[config.mk]
export PLATFORM = ihp-sg13g2
export DESIGN_NAME = uart_rx_flat
export DESIGN_NICKNAME = d
export VERILOG_FILES = /design/src/rtl/uart_pkg.sv /design/src/rtl/uart_rx_if.sv /design/src/rtl/uart_rx_sync_2ff.sv /design/src/rtl/uart_rx.sv /design/src/flat_wrapper.sv
export SDC_FILE = /design/constraint.sdc
export NUM_CORES = 1
export LEC_CHECK = 0
export ABC_AREA = 1
export BUFFER_PORTS_ARGS = -buffer_cell sg13g2_buf_1
export CAP_MARGIN = 20
export CORE_MARGIN = 24
export CORE_UTILIZATION = 40
export DETAILED_ROUTE_END_ITERATION = 10
export PLACE_DENSITY_LB_ADDON = 0.3
export SLEW_MARGIN = 20
export SYNTH_ARGS = -nofsm -noshare
export SYNTH_HDL_FRONTEND = slang
export SYNTH_SLANG_ARGS = --single-unit
[constraint.sdc]
create_clock -name eclk -period 1.4 [get_ports eclk]
set_input_delay 0 -clock eclk [delete_from_list [all_inputs] [get_ports eclk]]
set_output_delay 0 -clock eclk [all_outputs]
set_load 0.01 [all_outputs]
[src/rtl/uart_pkg.sv]
// Shared UART definitions: receiver FSM states and default clocking.
// Imported by the receiver and the transmitter.
package uart_pkg;

    localparam int CLK_HZ_DEF = 50_000_000;
    localparam int BAUD_DEF   = 9600;

    typedef enum logic [2:0] {
        ST_IDLE  = 3'd0,
        ST_START = 3'd1,
        ST_DATA  = 3'd2,
        ST_STOP  = 3'd3,
        ST_BREAK = 3'd4
    } rx_state_e;

    // Clocks per serial bit, truncated.
    function automatic int baud_div(input int clk_hz, input int baud);
        return clk_hz / baud;
    endfunction

endpackage

[src/rtl/uart_rx_if.sv]
// Receiver-side bundle: serial line in, byte/flag handshake out.
// master = the receiver, slave = the consuming stage.
interface uart_rx_if;

    logic       rxd;
    logic [7:0] rx_data;
    logic       rx_flag;
    logic       rx_ack;
    logic       rx_overrun;
    logic       rx_frame_err;

    modport master (
        input  rxd,
        input  rx_ack,
        output rx_data,
        output rx_flag,
        output rx_overrun,
        output rx_frame_err
    );

    modport slave (
        output rxd,
        output rx_ack,
        input  rx_data,
        input  rx_flag,
        input  rx_overrun,
        input  rx_frame_err
    );

endinterface

[src/rtl/uart_rx_sync_2ff.sv]
// Two-flop synchronizer for one asynchronous bit.
// RST_VAL is the value both flops hold while in reset.
module sync_2ff #(
    parameter logic RST_VAL = 1'b1
) (
    input  logic clk,
    input  logic rst_n,
    input  logic i_d,
    output logic o_q
);

    logic [1:0] r_ff;

    // Shift the async input through two flops.
    always_ff @(posedge clk or negedge rst_n) begin
        if (!rst_n) begin
            r_ff <= {RST_VAL, RST_VAL};
        end else begin
            r_ff <= {r_ff[0], i_d};
        end
    end

    assign o_q = r_ff[1];

endmodule

[src/rtl/uart_rx.sv]
// 8N1 UART receiver: mid-bit sampling, one-byte holding register,
// sticky overrun and a frame-error pulse.
module uart_rx
    import uart_pkg::*;
#(
    parameter int CLK_HZ = CLK_HZ_DEF,
    parameter int BAUD   = BAUD_DEF
) (
    input logic      eclk,
    input logic      ereset_n,
    uart_rx_if.master bus
);

    localparam int DIV  = baud_div(CLK_HZ, BAUD);
    localparam int HALF = DIV / 2;
    localparam int CW   = $clog2(DIV);

    localparam logic [CW-1:0] TICK_HALF = CW'(HALF - 1);
    localparam logic [CW-1:0] TICK_FULL = CW'(DIV - 1);
    localparam logic [CW-1:0] TICK_ONE  = CW'(1);

    logic          w_rxs;
    logic          w_tick0;
    rx_state_e     r_state;
    logic [CW-1:0] r_tick;
    logic [2:0]    r_bit;
    logic [7:0]    r_shift;
    logic          r_dlv;
    logic          r_ferr;
    logic [7:0]    r_data;
    logic          r_flag;
    logic          r_ovr;

    sync_2ff #(
        .RST_VAL (1'b1)
    ) u_sync (
        .clk   (eclk),
        .rst_n (ereset_n),
        .i_d   (bus.rxd),
        .o_q   (w_rxs)
    );

    assign w_tick0 = (r_tick == '0);

    // Frame FSM: one sample per bit, counter reloaded on each sample.
    always_ff @(posedge eclk or negedge ereset_n) begin
        if (!ereset_n) begin
            r_state <= ST_IDLE;
            r_tick  <= '0;
            r_bit   <= '0;
            r_shift <= '0;
            r_dlv   <= 1'b0;
            r_ferr  <= 1'b0;
        end else begin
            r_dlv  <= 1'b0;
            r_ferr <= 1'b0;
            unique case (r_state)
                ST_IDLE: begin
                    if (!w_rxs) begin
                        r_state <= ST_START;
                        r_bit   <= '0;
                        r_tick  <= TICK_HALF;
                    end
                end
                ST_START: begin
                    if (!w_tick0) begin
                        r_tick <= r_tick - TICK_ONE;
                    end else if (!w_rxs) begin
                        r_state <= ST_DATA;
                        r_tick  <= TICK_FULL;
                    end else begin
                        r_state <= ST_IDLE;
                    end
                end
                ST_DATA: begin
                    if (!w_tick0) begin
                        r_tick <= r_tick - TICK_ONE;
                    end else begin
                        r_shift <= {w_rxs, r_shift[7:1]};
                        r_tick  <= TICK_FULL;
                        r_bit   <= r_bit + 3'd1;
                        if (r_bit == 3'd7) begin
                            r_state <= ST_STOP;
                        end
                    end
                end
                ST_STOP: begin
                    if (!w_tick0) begin
                        r_tick <= r_tick - TICK_ONE;
                    end else if (w_rxs) begin
                        r_dlv   <= 1'b1;
                        r_state <= ST_IDLE;
                    end else begin
                        r_ferr  <= 1'b1;
                        r_state <= ST_BREAK;
                    end
                end
                ST_BREAK: begin
                    if (w_rxs) begin
                        r_state <= ST_IDLE;
                    end
                end
                default: begin
                    r_state <= ST_IDLE;
                end
            endcase
        end
    end

    // Holding register; a new byte always wins over a pending one.
    always_ff @(posedge eclk or negedge ereset_n) begin
        if (!ereset_n) begin
            r_data <= 8'h00;
            r_flag <= 1'b0;
            r_ovr  <= 1'b0;
        end else if (r_dlv) begin
            r_data <= r_shift;
            r_flag <= 1'b1;
            r_ovr  <= (bus.rx_ack && r_flag) ? 1'b0 : (r_ovr | r_flag);
        end else if (bus.rx_ack && r_flag) begin
            r_flag <= 1'b0;
            r_ovr  <= 1'b0;
        end
    end

    assign bus.rx_data      = r_data;
    assign bus.rx_flag      = r_flag;
    assign bus.rx_overrun   = r_ovr;
    assign bus.rx_frame_err = r_ferr;

endmodule

[src/flat_wrapper.sv]
// flat-port wrapper written by rule: the top's interface ports become plain ports
module uart_rx_flat import uart_pkg::*;
#(
    parameter int CLK_HZ = CLK_HZ_DEF,
    parameter int BAUD   = BAUD_DEF
)
  (eclk, ereset_n, bus_rxd, bus_rx_ack, bus_rx_data, bus_rx_flag, bus_rx_overrun, bus_rx_frame_err);
  uart_rx_if bus_i ();
  input logic eclk;
  input logic ereset_n;
  input wire logic [$bits(bus_i.rxd)-1:0] bus_rxd;
  input wire logic [$bits(bus_i.rx_ack)-1:0] bus_rx_ack;
  output wire logic [$bits(bus_i.rx_data)-1:0] bus_rx_data;
  output wire logic [$bits(bus_i.rx_flag)-1:0] bus_rx_flag;
  output wire logic [$bits(bus_i.rx_overrun)-1:0] bus_rx_overrun;
  output wire logic [$bits(bus_i.rx_frame_err)-1:0] bus_rx_frame_err;
  assign bus_i.rxd = bus_rxd;
  assign bus_i.rx_ack = bus_rx_ack;
  assign bus_rx_data = bus_i.rx_data;
  assign bus_rx_flag = bus_i.rx_flag;
  assign bus_rx_overrun = bus_i.rx_overrun;
  assign bus_rx_frame_err = bus_i.rx_frame_err;
  uart_rx #(.CLK_HZ(CLK_HZ), .BAUD(BAUD)) u_core (.eclk(eclk), .ereset_n(ereset_n), .bus(bus_i));
endmodule
==> impl_results.md, run 1 <==
- Syn nets: about 220
- Element type at the critical path end: flop
- Total power: 2964 uW
- Critical path buffers and inverters: 3
- # IOs: 15
- Critical path arrival: 1370 ps
- Final #Nets: 263
- Vias in the first global route: 1,481
- Routed via count: 1,471
- DRT antenna net count: 0
- Final setup viols: 0
- Post-synthesis sequential area ratio: 0.5736
- Initial core utilization: 0.4145
- Drt total wl: about 4900 um
- Max-slew headroom: 0.9052
- Mapped Area: ~3500 um2
- Synth area leader: dfrbpq_1
- RSZ-0062 raised after global routing: false
- Sequential share of power: 0.645
- Synth warn: 1
- PD cells: 760.5 nW/um2
- Clock transition at the registers of the reported paths: 50 ps
- Die height: approximately 140 um
- Layout cell share with drive strength beyond 1: 0.08333
- Final Hold Viols: 0
- Combinational share of power: 0.180
- Setup Skew: about 4.9 ps
- Tapcell Cnt: 0
- Clock share of power: 0.176
- CTS tree: built
- NetSw: 672.9 uW
- CP Data Required Time: approximately 1500 ps
- # H-tree levels: 3
- Largest stage delay, worst path: 210 ps
- Syn Area/Cell: between 15 and 20 um2
- CTS Sinks: 41
- Core Rows: 24
- Initial drt markers: 63
- ANT cells: 0
- Chip width: 141.6 um
- Worst Path Max Fanout: 7
- FMAX: 790.7 MHz
- Layout area overhead: 11.30%
- Routed WL per cell: 18.43 um
- Post-CTS setup buffers: 0
- Slew @ Worst Pin: 237.7 ps
- DRC viols: 0
- Outcome: completed
- Yosys cell types: 25
- Final min period: between 1000 and 1500 ps
- Post-route clock period utilization: 0.9034
- Post-Layout Cell Count: 264
- Max-cap violations: 0
- Sw frac: 0.2270
- Max clock buf depth: 2
- Max-fanout violation count: 0
- Fillers: 520
- Critical-path top delay cell: dfrbpq_2
- Final core occ: 0.4613
- GP Congestion: 0.4908
- Leakage Power: 0.2972 uW
- Max-slew violations: 0
- CP Cell Sequence: nor2_2, nand4_1, nor3_2, buf_2, nand4_1, nand2_1, inv_2, buf_1, nor2_1, a21oi_1
- Power Internal: 2291 uW
- Num CTS Buffers: 9
- GRT Total Usage: 0.03589
- Most frequent CP cell: nand4_1
- Synth area leaders: dfrbpq_1, nand2_1, nor2_1
- Root Buffer: buf_4
- Post-synth top area share: 0.5736
- Startpoint types: flop
- Post-synthesis register bit count: 41
- Die Area: 20,040 um2
- TritonRoute pass-1 iters: 4
- Dpl cells: 246
- HPWL Detailed: 3714 um
- Fin Setup TNS: 0 ps
- Global-route wire length before repair: around 8000 um
- Critical path class: reg2reg
- Grt total ovfl: 0
- Vias per inst: 5.572
- Core area: 8448 um2
- CP top delay family: simple AND/OR/NAND/NOR gates
- Post-Synthesis Cells: 215
- Maximum vdd drop: between 4000 and 5000 uV
- IO Port Bufs: 14
- Hold Crit Class: in2async
- Worst skew pair latency: 220 ps
- Antenna violations before repair: 0
- Largest net degree at the start of global routing: 9
-- timing repair --
| action | in CTS | in global routing |
|---|---|---|
| endpoints found under the setup margin | 0 | 8 |
| gates resized for setup | 0 | 3 |
| endpoints found under the hold margin | 3 | 0 |
| hold buffers | 2 | 0 |
-- flip-flops by register name, indices dropped and copies added (netlist names) --
register                 count
u_core.bus.rx_overrun        1
u_core.r_state               3
u_core.r_shift               8
u_core.r_tick               13
u_core.bus.rx_frame_err      1
u_core.u_sync.r_ff           2
u_core.r_dlv                 1
u_core.r_bit                 3
u_core.bus.rx_flag           1
u_core.bus.rx_data           8
-- layer usage --
| layer | wire length, um | track usage | vias to the layer above | part of all wire |
|---|---|---|---|---|
| Metal5 | 45 | 0 | - | 0.0092 |
| Metal3 | 2209 | 0.05804 | 11 | 0.45 |
| Metal4 | 43 | 0 | 2 | 0.0088 |
| Metal1 | - | - | 825 | - |
| Metal2 | 2566 | 0.08906 | 633 | 0.53 |
-- cell usage in the layout, fill, tap and decap left out, types with 4 or more instances in the layout --
| cell | netlist | final |
|---|---|---|
| a21oi_1 | 21 | 21 |
| buf_1 | 2 | 32 |
| buf_4 | 1 | 10 |
| dfrbpq_1 | 41 | 39 |
| inv_1 | 21 | 28 |
| nand2_1 | 36 | 36 |
| nand2b_1 | 6 | 6 |
| nand3_1 | 10 | 10 |
| nor2_1 | 28 | 28 |
| nor2b_1 | 4 | 4 |
| o21ai_1 | 19 | 19 |
| xnor2_1 | 5 | 5 |
-- synthesized netlist by cell type --
master     n
buf_1      2
nor2_1    28
nand3b_1   1
nand2_1   36
a21oi_1   21
o21ai_1   19
xnor2_1    5
dfrbpq_1  41
nand4_1    3
a21oi_2    1
nand3_1   10
nor2_2     1
nor2b_1    4
a21o_1     3
nor3_1     3
inv_1     21
inv_2      3
buf_16     1
nor4_1     1
mux2_1     1
buf_4      1
nor3_2     1
nand2b_1   6
buf_2      1
nand2_2    1
-- cells by family (layout without fill, tap and decap cells) --
kind of cell,Yosys count,in the layout,share of synthesized area
AO/OA/AOI/OAI,44,44,0.1187
AND/OR/NAND/NOR,95,95,0.2192
flip-flops,41,41,0.5736
multiplexers,1,1,0.005181
buffers and inverters,29,78,0.06269
XOR/XNOR,5,5,0.02073
-- layout make-up --
type                            count  area (um2)  share of cell area
Clock inverter                      7       38.10            0.009777
Inverter                           24       136.1             0.03492
Clock buffer                        9       130.6             0.03352
Timing Repair Buffer               38       306.6             0.07868
Multi-Input combinational cell    145        1274              0.3268
Sequential cell                    41        2012              0.5163
-- power by group through the flow --
| stage | sequential [uW] | clock (uW) | combinational (uW) |
|---|---|---|---|
| 6_report | 1910 | 521 | 532 |
| 4_1_cts | 1910 | 543 | 535 |
| 2_1_floorplan | 1900 | 0 | 414 |
| 3_3_place_gp | 1930 | 0 | 524 |
| 3_5_place_dp | 1930 | 0 | 531 |
| 5_1_grt | 1920 | 599 | 612 |
-- per-stage QoR --
step / setup slack, ps / area [um2] / hold WS, ps
floorplan: 13.68 / 3502 / 50.84
global placement: 163.1 / 3690 / 110.8
detailed placement: 90.54 / 3690 / 109.3
CTS: 74.16 / 3892 / 34.72
global route: 12.25 / 3897 / 31.79
finish: 135.2 / 3897 / 36.04
-- worst paths after layout --
kind | to | cells past startpoint | start | slack, ps
max | u_core.r_tick[7] | 10 | u_core.r_tick[0] | 140
min | u_core.u_sync.r_ff[1] | 1 | ereset_n | 40
max reg2reg | u_core.r_tick[7] | 10 | u_core.r_tick[0] | 140
min reg2reg | u_core.u_sync.r_ff[1] | 0 | u_core.u_sync.r_ff[0] | 200
max in group asynchronous | u_core.r_tick[1] | 3 | ereset_n | 920
min in group eclk | u_core.u_sync.r_ff[1] | 0 | u_core.u_sync.r_ff[0] | 200
(Power assumes the default switching activity.)
==> run 2, diff against run 1 <==
Settings changed: CORE_ASPECT_RATIO set to 1.5, CORE_MARGIN 24 to 35.
==> impl_results.md, run 2 (same netlist as run 1, synthesis figures left out) <==
- Design Area, Final: roughly 3900 um2
- CTS Sinks: 41
- Critical path arrival: 1380 ps
- CTS tree: built
- Hold Crit Class: in2async
- Vias per inst: 5.525
- GP Congestion: 0.4787
- Layout cell share with drive strength beyond 1: 0.07985
- Antenna violations before repair: 0
- FMAX: 789.0 MHz
- Worst skew pair latency: approximately 230 ps
- Post-route clock period utilization: 0.9053
- Fin Setup TNS: 0 ps
- # IOs: 15
- Grt total ovfl: 0
- ANT cells: 0
- Max-slew headroom: 0.8903
- CP Cell Sequence: nor2_2, nand4_1, nor3_2, buf_2, nand4_1, nand2_1, inv_2, buf_2, nor2_1, nor2_1
- Slew @ Worst Pin: 274.9 ps
- Max-slew violations: 0
- Layout area overhead: 10.88%
- HPWL Detailed: 3966 um
- Tapcell Cnt: 0
- Max-fanout violation count: 0
- Num CTS Buffers: 9
- # H-tree levels: 3
- Routed WL per cell: 19.89 um
- Top reg by flops: u_core.r_tick
- Final setup viols: 0
- Leakage Power: 0.2918 uW
- Die height: 184.6 um
- Core area: roughly 8400 um2
- Clock transition at the registers of the reported paths: approximately 40 ps
- GRT Total Usage: 0.02773
- Routed via count: 1,453
- Final min period: 1267 ps
- RSZ-0062 raised after global routing: false
- Final core occ: 0.4641
- Critical path class: reg2reg
- Largest register FFs: 13
- Vias in the first global route: 1,485
- IO Port Bufs: 14
- Most frequent cells in the layout: dfrbpq_1, nand2_1, buf_1
- Outcome: completed
- Chip width: 146.4 um
- Largest net degree at the start of global routing: 9
- DRT antenna net count: 0
- PD cells: 763.9 nW/um2
- Drt total wl: 5230 um
- CP Data Required Time: 1510 ps
- Placed inst area: 3667 um2
- Setup Skew: 9.750 ps
- Die Area: 27,020 um2
- Max clock buf depth: 2
- Initial drt markers: 65
- Root Buffer: buf_4
- DRC viols: 0
- TritonRoute pass-1 iters: 4
- Most common cell after layout, fill and taps aside: dfrbpq_1
- Worst Path Max Fanout: 7
- Final #Nets: 262
- Critical-path top delay cell: dfrbpq_2
- Final Hold Viols: 0
- Element type at the critical path end: flop
- Maximum vdd drop: 4245 uV
- Global-route wire length before repair: 8560 um
- Core Rows: 29
- WHS: 100.0 ps
- Max-cap violations: 0
- Initial core utilization: 0.4186
- Largest stage delay, worst path: 210 ps
- Startpoint types: flop
run 2: layout make-up:
class                   count  area (um2)
flip-flops and latches     41        2010
repair buffers             37       293.9
clock inverters             7       38.10
clock buffers               9       130.6
multi-input cells         145        1274
inverters                  24       136.1
fillers                   522        4483
run 2: what timing repair did:
item | in CTS | in global routing
setup endpoints to repair | 0 | 10
resized for setup | 0 | 4
hold endpoints to repair | 3 | 0
setup buffers | 0 | 1
hold buffers | 2 | 0
run 2: per-stage QoR:
step / cells / total power (uW) / setup WS, ps
2_1_floorplan: 215 / 2316 / 13.68
3_3_place_gp: 244 / 2451 / 134.4
3_5_place_dp: 244 / 2458 / 92.75
4_1_cts: 262 / 2979 / 81.64
5_1_grt: 263 / 3118 / 4.139
6_report: 263 / 2966 / 132.6
run 2: final timing paths:
| kind | cells past startpoint | endpoint | slack, ps | start |
|---|---|---|---|---|
| worst max-delay path | 10 | u_core.r_tick[3] | 130 | u_core.r_tick[1] |
| worst min register to register | 0 | u_core.u_sync.r_ff[1] | 200 | u_core.u_sync.r_ff[0] |
| max in group asynchronous | 3 | u_core.r_tick[9] | 890 | ereset_n |
| worst max register to register | 10 | u_core.r_tick[3] | 130 | u_core.r_tick[1] |
| min in group eclk | 0 | u_core.u_sync.r_ff[1] | 200 | u_core.u_sync.r_ff[0] |
| worst min-delay path | 1 | u_core.r_bit[1] | 100 | ereset_n |
run 2: power by group:
group / total (uW) / internal, uW / switching, uW
combinational: 553 / 230 / 322
clock: 517 / 251 / 266
sequential: 1900 / 1810 / 87.6
total: 2970 / 2290 / 675
run 2: worst max-delay path: cells and delay by family (launching register included):
family        cells  cell delay, ps
simple gates      7             630
buf+inv           3             300
flops             1             210
run 2: metal layers:
| layer | part of all wire | wire [um] | track usage | up-vias |
|---|---|---|---|---|
| Metal4 | 0.015 | 80 | 0 | 0 |
| Metal5 | 0 | 0 | 0 | - |
| Metal2 | 0.57 | 2997 | 0.07204 | 623 |
| Metal1 | - | - | - | 824 |
| Metal3 | 0.41 | 2152 | 0.04216 | 6 |
